`src/rtl/uart_rx_ctrl_if.sv`:
```
// Bus bundle for uart_rx_ctrl: receiver valid/next handshake plus the
// CPU memory-mapped register port and the interrupt line.
interface uart_rx_ctrl_if;
  logic        rx_dv;
  logic [7:0]  rx_byte;
  logic        rx_next;
  logic        mem_addr;
  logic        mem_wen;
  logic [31:0] mem_wdata;
  logic [31:0] mem_rdata;
  logic        irq;

  // Driver side: the receiver and the CPU.
  modport master (
    output rx_dv, rx_byte, mem_addr, mem_wen, mem_wdata,
    input  rx_next, mem_rdata, irq
  );

  // Controller side.
  modport slave (
    input  rx_dv, rx_byte, mem_addr, mem_wen, mem_wdata,
    output rx_next, mem_rdata, irq
  );
endinterface

```
`src/rtl/uart_rx_ctrl.sv`:
```
// UART receive-side controller: acks bytes from the receiver into a
// DEPTH-entry FIFO, exposes DATA/STATUS registers to the CPU and raises a
// level interrupt while data is pending.
module uart_rx_ctrl #(
  parameter int unsigned DEPTH        = 16,
  parameter int unsigned AW           = 4,
  parameter bit          DROP_ON_FULL = 1'b0
) (
  input logic           clk,
  input logic           rst_n,
  uart_rx_ctrl_if.slave bus
);

  typedef enum logic {
    IDLE     = 1'b0,
    WAIT_LOW = 1'b1
  } state_t;

  localparam logic [AW:0] FULL_COUNT = (AW+1)'(DEPTH);

  state_t        state, state_next;
  logic [7:0]    mem [DEPTH];
  logic [AW-1:0] wr_ptr, rd_ptr;
  logic [AW:0]   count;
  logic          overflow, irq_en, irq_q, rx_next_q;
  logic          empty, full, push, pop, drop, ack, status_wr;
  logic [31:0]   rdata;
  logic          unused_wdata;

  assign empty     = (count == '0);
  assign full      = (count == FULL_COUNT);
  assign pop       = bus.mem_wen && !bus.mem_addr && bus.mem_wdata[31] && !empty;
  assign status_wr = bus.mem_wen && bus.mem_addr;

  assign unused_wdata = ^{bus.mem_wdata[30], bus.mem_wdata[27:0]};

  // Capture FSM next state: ack once per held byte, then wait for rx_dv low.
  always_comb begin
    state_next = state;
    push       = 1'b0;
    drop       = 1'b0;
    ack        = 1'b0;
    case (state)
      IDLE: begin
        if (bus.rx_dv) begin
          if (!full) begin
            push       = 1'b1;
            ack        = 1'b1;
            state_next = WAIT_LOW;
          end else if (DROP_ON_FULL) begin
            drop       = 1'b1;
            ack        = 1'b1;
            state_next = WAIT_LOW;
          end
        end
      end
      WAIT_LOW: begin
        if (!bus.rx_dv) state_next = IDLE;
      end
      default: state_next = IDLE;
    endcase
  end

  // FSM state register and registered one-cycle ack pulse.
  always_ff @(posedge clk or negedge rst_n) begin
    if (!rst_n) begin
      state     <= IDLE;
      rx_next_q <= 1'b0;
    end else begin
      state     <= state_next;
      rx_next_q <= ack;
    end
  end

  // FIFO pointers and occupancy; simultaneous push and pop leave count unchanged.
  always_ff @(posedge clk or negedge rst_n) begin
    if (!rst_n) begin
      wr_ptr <= '0;
      rd_ptr <= '0;
      count  <= '0;
    end else begin
      if (push) wr_ptr <= wr_ptr + 1'b1;
      if (pop)  rd_ptr <= rd_ptr + 1'b1;
      case ({push, pop})
        2'b10:   count <= count + 1'b1;
        2'b01:   count <= count - 1'b1;
        default: count <= count;
      endcase
    end
  end

  // FIFO storage; contents are masked by count so no reset is needed.
  always_ff @(posedge clk) begin
    if (push) mem[wr_ptr] <= bus.rx_byte;
  end

  // Overflow flag (a drop beats a same-cycle clear), irq enable and irq line.
  always_ff @(posedge clk or negedge rst_n) begin
    if (!rst_n) begin
      overflow <= 1'b0;
      irq_en   <= 1'b0;
      irq_q    <= 1'b0;
    end else begin
      if (drop)
        overflow <= 1'b1;
      else if (status_wr && bus.mem_wdata[29])
        overflow <= 1'b0;
      if (status_wr) irq_en <= bus.mem_wdata[28];
      irq_q <= irq_en && !empty;
    end
  end

  // Register read mux: DATA shows the head byte, STATUS the flags and count.
  always_comb begin
    rdata = '0;
    if (!bus.mem_addr) begin
      rdata[31]  = !empty;
      rdata[30]  = overflow;
      rdata[7:0] = empty ? 8'h00 : mem[rd_ptr];
    end else begin
      rdata[31]   = !empty;
      rdata[30]   = full;
      rdata[29]   = overflow;
      rdata[28]   = irq_en;
      rdata[AW:0] = count;
    end
  end

  assign bus.rx_next   = rx_next_q;
  assign bus.irq       = irq_q;
  assign bus.mem_rdata = rdata;

endmodule

```
`src/flat_wrapper.sv`:
```
// flat-port wrapper written by rule: the top's interface ports become plain ports
module uart_rx_ctrl_flat 
#(
  parameter int unsigned DEPTH        = 16,
  parameter int unsigned AW           = 4,
  parameter bit          DROP_ON_FULL = 1'b0
)
  (clk, rst_n, bus_rx_dv, bus_rx_byte, bus_mem_addr, bus_mem_wen, bus_mem_wdata, bus_rx_next, bus_mem_rdata, bus_irq);
  uart_rx_ctrl_if bus_i ();
  input logic clk;
  input logic rst_n;
  input wire logic [$bits(bus_i.rx_dv)-1:0] bus_rx_dv;
  input wire logic [$bits(bus_i.rx_byte)-1:0] bus_rx_byte;
  input wire logic [$bits(bus_i.mem_addr)-1:0] bus_mem_addr;
  input wire logic [$bits(bus_i.mem_wen)-1:0] bus_mem_wen;
  input wire logic [$bits(bus_i.mem_wdata)-1:0] bus_mem_wdata;
  output wire logic [$bits(bus_i.rx_next)-1:0] bus_rx_next;
  output wire logic [$bits(bus_i.mem_rdata)-1:0] bus_mem_rdata;
  output wire logic [$bits(bus_i.irq)-1:0] bus_irq;
  assign bus_i.rx_dv = bus_rx_dv;
  assign bus_i.rx_byte = bus_rx_byte;
  assign bus_i.mem_addr = bus_mem_addr;
  assign bus_i.mem_wen = bus_mem_wen;
  assign bus_i.mem_wdata = bus_mem_wdata;
  assign bus_rx_next = bus_i.rx_next;
  assign bus_mem_rdata = bus_i.mem_rdata;
  assign bus_irq = bus_i.irq;
  uart_rx_ctrl #(.DEPTH(DEPTH), .AW(AW), .DROP_ON_FULL(DROP_ON_FULL)) u_core (.clk(clk), .rst_n(rst_n), .bus(bus_i));
endmodule
```
`config.mk`:
```
export PLATFORM = asap7
export DESIGN_NAME = uart_rx_ctrl_flat
export DESIGN_NICKNAME = d
export VERILOG_FILES = /design/src/rtl/uart_rx_ctrl_if.sv /design/src/rtl/uart_rx_ctrl.sv /design/src/flat_wrapper.sv
export SDC_FILE = /design/constraint.sdc
export NUM_CORES = 1
export LEC_CHECK = 0
export ABC_AREA = 1
export BUFFER_PORTS_ARGS = -buffer_cell BUFx4_ASAP7_75t_R
export CORE_MARGIN = 1
export CORE_UTILIZATION = 60
export CORNER = TC
export CTS_BUF_LIST = BUFx16f_ASAP7_75t_R
export DETAILED_ROUTE_END_ITERATION = 10
export PLACE_DENSITY = 0.82
export SETUP_SLACK_MARGIN = 2.0
export SYNTH_ARGS = -nofsm -noshare
export SYNTH_HDL_FRONTEND = slang
export SYNTH_SLANG_ARGS = --single-unit
```
`constraint.sdc`:
```
# times in ps, capacitances in fF
create_clock -name clk -period 480 [get_ports clk]
set_input_delay 48 -clock clk [delete_from_list [all_inputs] [get_ports clk]]
set_output_delay 48 -clock clk [all_outputs]
set_load 0.5 [all_outputs]
```
== Yosys cells after proc, flatten, opt, wreduce, memory -nomap -nowiden ==
Memory sizes are Yosys's and may differ from the RTL's.
Cells that the tools add are included.

* Output and inout port bits: 34
* Bits in writable memories: 128
* Logic and storage cells: 38
* Memories: 1
* Bits of input ports: 45
* Register bits: 17

{| class="wikitable"
|+ Memories
! name !! depth !! width !! read ports !! clocked after Yosys merged registers in !! write ports !! line !! RTL
|-
| u_core.mem || 16 || 8 || 1 || 0 || 1 || uart_rx_ctrl.sv:22 || <nowiki>logic [7:0] mem [DEPTH];</nowiki>
|}

* Equal/unequal tests: 3
* Multiplexer cells: 13
* Reductions and logical operators: 9
* Bitwise operators: 1
* Add/sub/neg operators: 4

{| class="wikitable"
|+ Operators with widths
! kind !! count
|-
| case mux 5 bit (2 select lines) || 1
|-
| adder 4 x 1 -> 4 bit (second input constant) || 2
|-
| two-way mux 1 bit || 8
|-
| two-way mux 8 bit || 1
|-
| adder 5 x 1 -> 5 bit (second input constant) || 1
|-
| equality test 5 bit (second input constant) || 1
|-
| logical AND 1 bit || 5
|-
| logical NOT 5 bit || 1
|-
| two-way mux 5 bit || 1
|-
| subtractor 5 x 1 -> 5 bit (second input constant) || 1
|-
| two-way mux 3 bit || 1
|-
| equality test 2 x 1 -> 1 bit (second input constant) || 1
|-
| equality test 2 bit (second input constant) || 1
|-
| logical NOT 1 bit || 2
|-
| case mux 1 bit (2 select lines) || 1
|-
| nonzero test 2 bit || 1
|-
| inverter 1 bit || 1
|}

== Logic depth before layout (Yosys ltp) ==
Gate-level depths: netlist of run 1.

* Depth in word-level cells: 6
* Gate-level depth with buffers: 12
* Mapped depth without buffers: 11

== Worst setup path before layout of run 1 ==
Ideal clock, no wire load.

* Path kind: reg2reg
* Start point: register u_core.count[3]
* End point: register u_core.count[3]
* Stages on the path, launching flop included: 13
* Path buffers: 2
* Setup time: 23.5 ps
* Period minus slack after synthesis: 386.2 ps
* Arrival time: 362.6 ps
* Setup slack: 93.8 ps
* Required time: 456.5 ps
* Cell sequence: DFFASRHQNx1 -> NAND2x2 -> NOR2x2 -> AOI21x1 -> BUFx6f -> BUFx16f -> NOR2x1 -> FAx1 -> INVx1 -> FAx1 -> XNOR2x2 -> OR2x2 -> AOI21x1

* Longest elaborated chain between the ends: 6
* Elaborated cells on any way between the ends: 13
* Those cells by class: add/sub (2); eq/ne (3); mux (4); reduce/logical (4)

{| class="wikitable"
|+ RTL lines
! what !! line !! RTL
|-
| start: declaration || uart_rx_ctrl.sv:24 || <nowiki>logic [AW:0] count;</nowiki>
|-
| start signal: assignment || uart_rx_ctrl.sv:85 || <nowiki>2'b10: count <= count + 1'b1;</nowiki>
|-
| start signal: assignment || uart_rx_ctrl.sv:86 || <nowiki>2'b01: count <= count - 1'b1;</nowiki>
|-
| start signal: assignment || uart_rx_ctrl.sv:87 || <nowiki>default: count <= count;</nowiki>
|-
| equality test 5 bit * || uart_rx_ctrl.sv:31 || <nowiki>assign full = (count == FULL_COUNT);</nowiki>
|-
| two-way mux 1 bit * (3 in a row) || - ||
|-
| via u_core.ack || uart_rx_ctrl.sv:26 || <nowiki>logic empty, full, push, pop, drop, ack, status_wr;</nowiki>
|-
| equality test 2 x 1 -> 1 bit or equality test 2 bit (tied branches) || uart_rx_ctrl.sv:84 || <nowiki>case ({push, pop})</nowiki>
|-
| case mux 5 bit (2 select lines) or nonzero test 2 bit (tied branches) || - ||
|}

Mark *: on every way through the listed nets, which the timed path passes. The rest lies on a longest branch.
A chain may end at the register's enable or synchronous reset.

== Worst setup path in the final report of run 1 ==
* Start point: register u_core.rd_ptr[0]
* End point: output port bus_mem_rdata[5]

* Longest elaborated chain between the ends: 3

{| class="wikitable"
|+ RTL lines
! what !! line !! RTL
|-
| start: declaration || uart_rx_ctrl.sv:23 || <nowiki>logic [AW-1:0] wr_ptr, rd_ptr;</nowiki>
|-
| start signal: assignment || uart_rx_ctrl.sv:83 || <nowiki>if (pop) rd_ptr <= rd_ptr + 1'b1;</nowiki>
|-
| memory read (16 x 8 bit) || - ||
|-
| two-way mux 8 bit || uart_rx_ctrl.sv:119 || <nowiki>rdata[7:0] = empty ? 8'h00 : mem[rd_ptr];</nowiki>
|-
| two-way mux 3 bit || uart_rx_ctrl.sv:116 || <nowiki>if (!bus.mem_addr) begin</nowiki>
|-
| end: declaration || flat_wrapper.sv:18 || <nowiki>output wire logic [$bits(bus_i.mem_rdata)-1:0] bus_mem_rdata;</nowiki>
|}

No other way between the ends.

==> results of run 1 <==
[cell type report]
type                            count  area [um^2]  share of cell area, %
Clock buffer                       20        6.415                  5.237
Tie cell                           38        1.662                  1.357
Tap cell                          100        2.916                  2.380
Timing Repair Buffer               42        4.112                  3.356
Multi-Input combinational cell    545        58.84                  48.04
Sequential cell                   145        43.77                  35.73
Clock inverter                     12       0.8894                 0.7260
Inverter                           88        3.893                  3.178
[stage by stage]
step                      instances  total power, mW  area, um^2  hold WS [ps]  utilization [%]
final                           990            2.324       122.5         10.45            66.16
after global routing            990            2.400       122.5         8.259            66.16
after CTS                       990            2.327       122.5         11.57            66.16
after detailed placement        957            1.868       115.1         56.36            62.17
after global placement          957            1.846       115.1         55.80            62.17
after floorplan                 887            1.768       115.6         26.84                -
[path summary, 6_finish.rpt]
path                                     end  slack, ps  cells after the start
max                         bus_mem_rdata[5]         35                      7
min reg2reg                u_core.mem[11][0]         65                      2
max reg2reg                  u_core.count[2]         82                     10
min                          u_core.count[0]         10                      2
min in group clk                u_core.state         19                      2
max in group asynchronous   u_core.rd_ptr[1]        448                      2
[cell families after synthesis]
| logic type | Yosys count | synth area share (%) |
|---|---|---|
| and+or+nand+nor | 260 | 23.56 |
| DFF | 145 | 38.38 |
| buffers and inverters | 159 | 9.946 |
| xor gates and xnor gates | 8 | 1.125 |
| AOI/OAI and AO/OA | 275 | 26.55 |
| adders and majority gates | 2 | 0.3580 |
| other | 2 | 0.07671 |
[cell usage in the layout (no fill, tap or decap)]
| master | n |
|---|---|
| INVx1 | 87 |
| AOI21x1 | 73 |
| NAND2x2 | 15 |
| NAND3x2 | 10 |
| XOR2x2 | 7 |
| INVx3 | 3 |
| NOR2x2 | 2 |
| BUFx16f | 20 |
| AOI22x1 | 9 |
| BUFx2 | 1 |
| NAND2x1 | 157 |
| NOR3x1 | 2 |
| INVx4 | 4 |
| OAI21x1 | 56 |
| TIEHIx1 | 17 |
| BUFx6f | 1 |
| OR3x1 | 7 |
| OA21x2 | 133 |
| BUFx4 | 27 |
| NOR2x1 | 29 |
| BUFx3 | 13 |
| DFFASRHQNx1 | 17 |
| AND3x1 | 3 |
| AND2x2 | 7 |
| NAND3x1 | 13 |
| INVx2 | 5 |
| AO21x1 | 4 |
| OR2x2 | 15 |
| TIELOx1 | 21 |
| DFFHQNx1 | 128 |
| FAx1 | 2 |
| XNOR2x2 | 1 |
| INVx6 | 1 |
[report_power, final]
group	switching, mW	internal (mW)	total (mW)
Combinational	0.570	0.480	1.05
Sequential	0.142	0.675	0.816
Clock	0.165	0.293	0.458
[state kept, by name, summed over array words and instances, names as in the netlist]
register            cells
u_core.bus.irq          1
u_core.bus.rx_next      1
u_core.count            5
u_core.irq_en           1
u_core.mem            128
u_core.rd_ptr           4
u_core.state            1
u_core.wr_ptr           4
[routing by layer]
metal | wire, um | track usage, %
M4 | 173 | 2.640
M7 | 0 | 0
M2 | 740 | 22.53
M5 | 41 | 2.479
M6 | 0 | 0
M3 | 1047 | 22.20
[what timing repair did]
| action | 4_1_cts | 5_1_grt |
|---|---|---|
| hold buffers | 1 | 0 |
| hold endpoints to repair | 17 | 0 |
| setup buffers | 0 | 0 |
==> impl_metrics.env, run 1 <==
export IMPL_num_antenna_cells=0
export IMPL_rsz0062_at_grt="false"
export IMPL_grt_usage_pct=10.29
export IMPL_outcome="finished, final reports clean"
export IMPL_cts_max_path_buffers=2
export IMPL_nNetsFinal=924
export IMPL_path_cells="INVx2, NOR2x1, AOI22x1, AOI21x1, OAI21x1, AOI21x1, BUFx4"
export IMPL_setup_violations=0
export IMPL_power_density_cell_area_mw_per_mm2=18970
export IMPL_slew_headroom_pct=44.22
export IMPL_drv_slew=0
export IMPL_synth_seq_area_share_pct=38.38
export IMPL_vias_per_cell=7.026
export IMPL_initial_core_util_pct=61.59
export IMPL_ys_warn_count=1
export IMPL_area_growth_syn_to_layout_pct=7.415
export IMPL_tns_ps=0
export IMPL_cp_end_kind="primary output"
export IMPL_fill_cells=906
export IMPL_die_area_um2=249.2
export IMPL_syn_avg_cell_area_um2=0.1340
export IMPL_worst_path_max_fanout=19
export IMPL_critPathRequiredTime_ps=432
export IMPL_max_freq_mhz=2246
export IMPL_clock_sinks=145
export IMPL_crit_type="reg2out"
export IMPL_grt_first_pass_wirelength_um=3272
export IMPL_ys_types=30
export IMPL_portBuffers=27
export IMPL_core_area_um2=185.2
export IMPL_grt_ovfl_total=0
export IMPL_drt_wl_total_um=2003
export IMPL_cp_arrival_ps=397
export IMPL_drive_gt1_share_pct=29.78
export IMPL_fp_row_count=50
export IMPL_critPathSlowestCell="NOR2x1"
export IMPL_synth_area_top_cells="DFFHQNx1 33%, NAND2x1 12%, OA21x2 12%"
export IMPL_finalHoldViolations=0
export IMPL_synth_top_cell_by_area="DFFHQNx1"
export IMPL_die_x_um=15.79
export IMPL_fp_dieH_um=15.79
export IMPL_drc_errors=0
export IMPL_period_minus_slack_ps=445.3
export IMPL_syn_inst=851
export IMPL_synth_top_area_share_pct=32.73
export IMPL_grt_pass1_vias=6741
export IMPL_place_gp_congestion=0.5614
export IMPL_min_path_type="in2async"
export IMPL_root_buffer="BUFx16f"
export IMPL_max_stage_delay_ps=80
export IMPL_fin_skew_ps=6.546
export IMPL_yosys_top_cells_count="157 x NAND2x1, 133 x OA21x2, 128 x DFFHQNx1"
export IMPL_yosysMostFrequentCell="NAND2x1"
export IMPL_wire_per_inst_um=2.023
export IMPL_ys_async_sr_fraction_pct=11.72
export IMPL_critPathTopFamily="buffers and inverters"
export IMPL_synthFlopType="DFFHQNx1"
export IMPL_drt_iter0_drc=95
export IMPL_io_pins=79
export IMPL_crit_path_frequent_cell="AOI21x1"
export IMPL_worst_slack_ps=34.72
export IMPL_tightest_slew_ps=178.5
export IMPL_cts_tree="built"
export IMPL_cts_buffers=17
export IMPL_htree_num_levels=4
export IMPL_critical_path_startpoint_type="flip-flop"
export IMPL_p_leak_nw=98.10
export IMPL_dp_hpwl_um=1342
export IMPL_drtAntennaViolNets=0
export IMPL_num_vias=6956
export IMPL_critPathBufInv=2
export IMPL_max_cap_violations=0
export IMPL_grt_max_degree=46
export IMPL_cts_clk_slew_worst_paths_ps=12
export IMPL_ys_ff_latch=145
export IMPL_insertion_delay_ps=60
export IMPL_netlist_area_um2=114.0
export IMPL_finalCritPeriodShare_pct=92.77
export IMPL_firstDrtPassIters=4
export IMPL_rr_startpoint="u_core.count[3]"
export IMPL_cts_resized=0
export IMPL_ir_worst_vdd_mv=6.201
export IMPL_setup_worst_path_start="u_core.rd_ptr[0]"
export IMPL_pre_cts_ws_ps=80.92
No activity file was read; power rests on OpenSTA's default activity.
==> run 2, diff against run 1 <==
--- a/config.mk
+++ b/config.mk
@@ -12,8 +12,10 @@
 export CORNER = TC
 export CTS_BUF_LIST = BUFx16f_ASAP7_75t_R
 export DETAILED_ROUTE_END_ITERATION = 10
+export HOLD_SLACK_MARGIN = 12.0
 export PLACE_DENSITY = 0.82
 export SETUP_SLACK_MARGIN = 2.0
+export SLEW_MARGIN = 20
 export SYNTH_ARGS = -nofsm -noshare
 export SYNTH_HDL_FRONTEND = slang
 export SYNTH_SLANG_ARGS = --single-unit
==> impl_metrics.env, run 2 (synthesized netlist as in run 1, its figures left out) <==
export IMPL_fin_area_um2=122.6
export IMPL_die_x_um=15.79
export IMPL_min_path_type="in2reg"
export IMPL_dp_hpwl_um=1342
export IMPL_io_pins=79
export IMPL_multi_input_area_um2=58.84
export IMPL_top_register="u_core.mem"
export IMPL_fin_skew_ps=5.066
export IMPL_setup_violations=0
export IMPL_max_cap_violations=0
export IMPL_top_regs="u_core.mem: 128 flops, u_core.count: 5 flops"
export IMPL_portBuffers=27
export IMPL_cts_tree="built"
export IMPL_m3_length_um=1059
export IMPL_path_cells="INVx2, NOR2x1, AOI22x1, AOI21x1, OAI21x1, AOI21x1, BUFx4"
export IMPL_outcome="finished, final reports clean"
export IMPL_critPathSlowestCell="NOR2x1"
export IMPL_rsz0062_at_grt="false"
export IMPL_initial_core_util_pct=61.59
export IMPL_drv_slew=0
export IMPL_area_growth_syn_to_layout_pct=7.543
export IMPL_largest_reg_flops=128
export IMPL_drt_iter0_drc=121
export IMPL_period_minus_slack_ps=444.6
export IMPL_cts_setup_buffers=0
export IMPL_cts_clk_slew_worst_paths_ps=12
export IMPL_clock_sinks=145
export IMPL_drt_m2_wl_um=743
export IMPL_dr_wl_m4_um=174
export IMPL_place_gp_congestion=0.5614
export IMPL_insertion_delay_ps=59
export IMPL_slew_headroom_pct=44.71
export IMPL_cp_arrival_ps=397
export IMPL_max_freq_mhz=2249
export IMPL_core_area_um2=185.2
export IMPL_layout_commonest_cell="NAND2x1"
export IMPL_num_antenna_cells=0
export IMPL_finalHoldViolations=0
export IMPL_critPathRequiredTime_ps=432
export IMPL_htree_num_levels=4
export IMPL_cp_end_kind="primary output"
export IMPL_p_leak_nw=98.23
export IMPL_fp_row_count=50
export IMPL_finalCritPeriodShare_pct=92.62
export IMPL_max_stage_delay_ps=80
export IMPL_root_buffer="BUFx16f"
export IMPL_cts_buffers=17
export IMPL_nNetsFinal=926
export IMPL_drive_gt1_share_pct=29.93
export IMPL_num_vias=6970
export IMPL_drtAntennaViolNets=0
export IMPL_cts_max_path_buffers=2
export IMPL_grt_pass1_vias=6752
export IMPL_critical_path_startpoint_type="flip-flop"
export IMPL_grt_ovfl_total=0
export IMPL_fp_dieH_um=15.79
export IMPL_worst_path_max_fanout=19
export IMPL_vias_per_cell=7.026
export IMPL_layout_common_cells="157 x NAND2x1, 133 x OA21x2, 128 x DFFHQNx1, 87 x INVx1, 73 x AOI21x1"
export IMPL_holdBufCountCts=3
export IMPL_placed_area_um2=115.1
export IMPL_grt_max_degree=46
export IMPL_seq_area_um2=43.77
export IMPL_fill_cells=905
export IMPL_power_density_cell_area_mw_per_mm2=18950
export IMPL_cts_resized=0
export IMPL_crit_type="reg2out"
export IMPL_grt_usage_pct=10.34
export IMPL_ir_worst_vdd_mv=6.206
export IMPL_drc_errors=0
export IMPL_tns_ps=0
export IMPL_firstDrtPassIters=3
export IMPL_drt_wl_total_um=2019
export IMPL_tightest_slew_ps=176.9
export IMPL_die_area_um2=249.2
export IMPL_grt_first_pass_wirelength_um=3284
export IMPL_wire_per_inst_um=2.035
export IMPL_crit_path_frequent_cell="AOI21x1"
run 2: cell types whose count changed in the layout (fill, tap and decap cells not counted), sizes merged:
| cell | change |
|---|---|
| BUF | +2 |
run 2: layout make-up:
| class | instances | share of cell area (%) |
|---|---|---|
| multi-input cells | 545 | 47.98 |
| flip-flops and latches | 145 | 35.69 |
| clock buffers | 20 | 5.231 |
| repair buffers | 44 | 3.471 |
| inverters | 88 | 3.174 |
| well taps | 100 | 2.378 |
| tie cells | 38 | 1.355 |
| clock inverters | 12 | 0.7252 |
run 2: path summary, 6_finish.rpt:
| path | start | end | slack [ps] | depth (start not counted) |
|---|---|---|---|---|
| max in group asynchronous | rst_n | u_core.wr_ptr[1] | 405 | 4 |
| setup / recovery | u_core.rd_ptr[0] | bus_mem_rdata[5] | 35 | 7 |
| hold / removal | bus_rx_dv | u_core.state | 19 | 2 |
| setup reg to reg | u_core.count[3] | u_core.count[2] | 82 | 10 |
| min in group asynchronous | rst_n | u_core.count[2] | 23 | 3 |
| hold reg to reg | u_core.mem[15][0] | u_core.mem[15][0] | 65 | 2 |
run 2: per-layer routing:
metal / global-route usage (%) / vias to the layer above / share of wire (%)
M6: 0 / 0 / 0
M7: 0 / - / 0
M1: - / 2727 / -
M3: 22.42 / 328 / 52
M5: 2.479 / 0 / 2.1
M2: 22.56 / 3872 / 37
M4: 2.576 / 43 / 8.6
run 2: report_power, final:
| part | internal [mW] | switching (mW) | total (mW) |
|---|---|---|---|
| registers | 0.675 | 0.142 | 0.817 |
| clock network | 0.293 | 0.165 | 0.458 |
| logic | 0.480 | 0.570 | 1.05 |
run 2: worst max-delay path: cells and delay by family (launching register included):
kind	cells	cell delay, ps
buffers and inverters	2	93
AO/OA/AOI/OAI	4	85
AND/OR/NAND/NOR	1	80
flip-flops	1	77
run 2: through the flow:
stage / util [%] / setup slack, ps / std cells / hold WS [ps] / total power, mW
finish: 66.24 / 35.44 / 992 / 19.29 / 2.324
global route: 66.24 / 21.91 / 992 / 16.83 / 2.400
CTS: 66.24 / 37.50 / 992 / 18.82 / 2.327
detailed placement: 62.17 / 80.92 / 957 / 56.36 / 1.868
global placement: 62.17 / 92.81 / 957 / 55.80 / 1.846
floorplan: - / 93.83 / 887 / 26.84 / 1.768
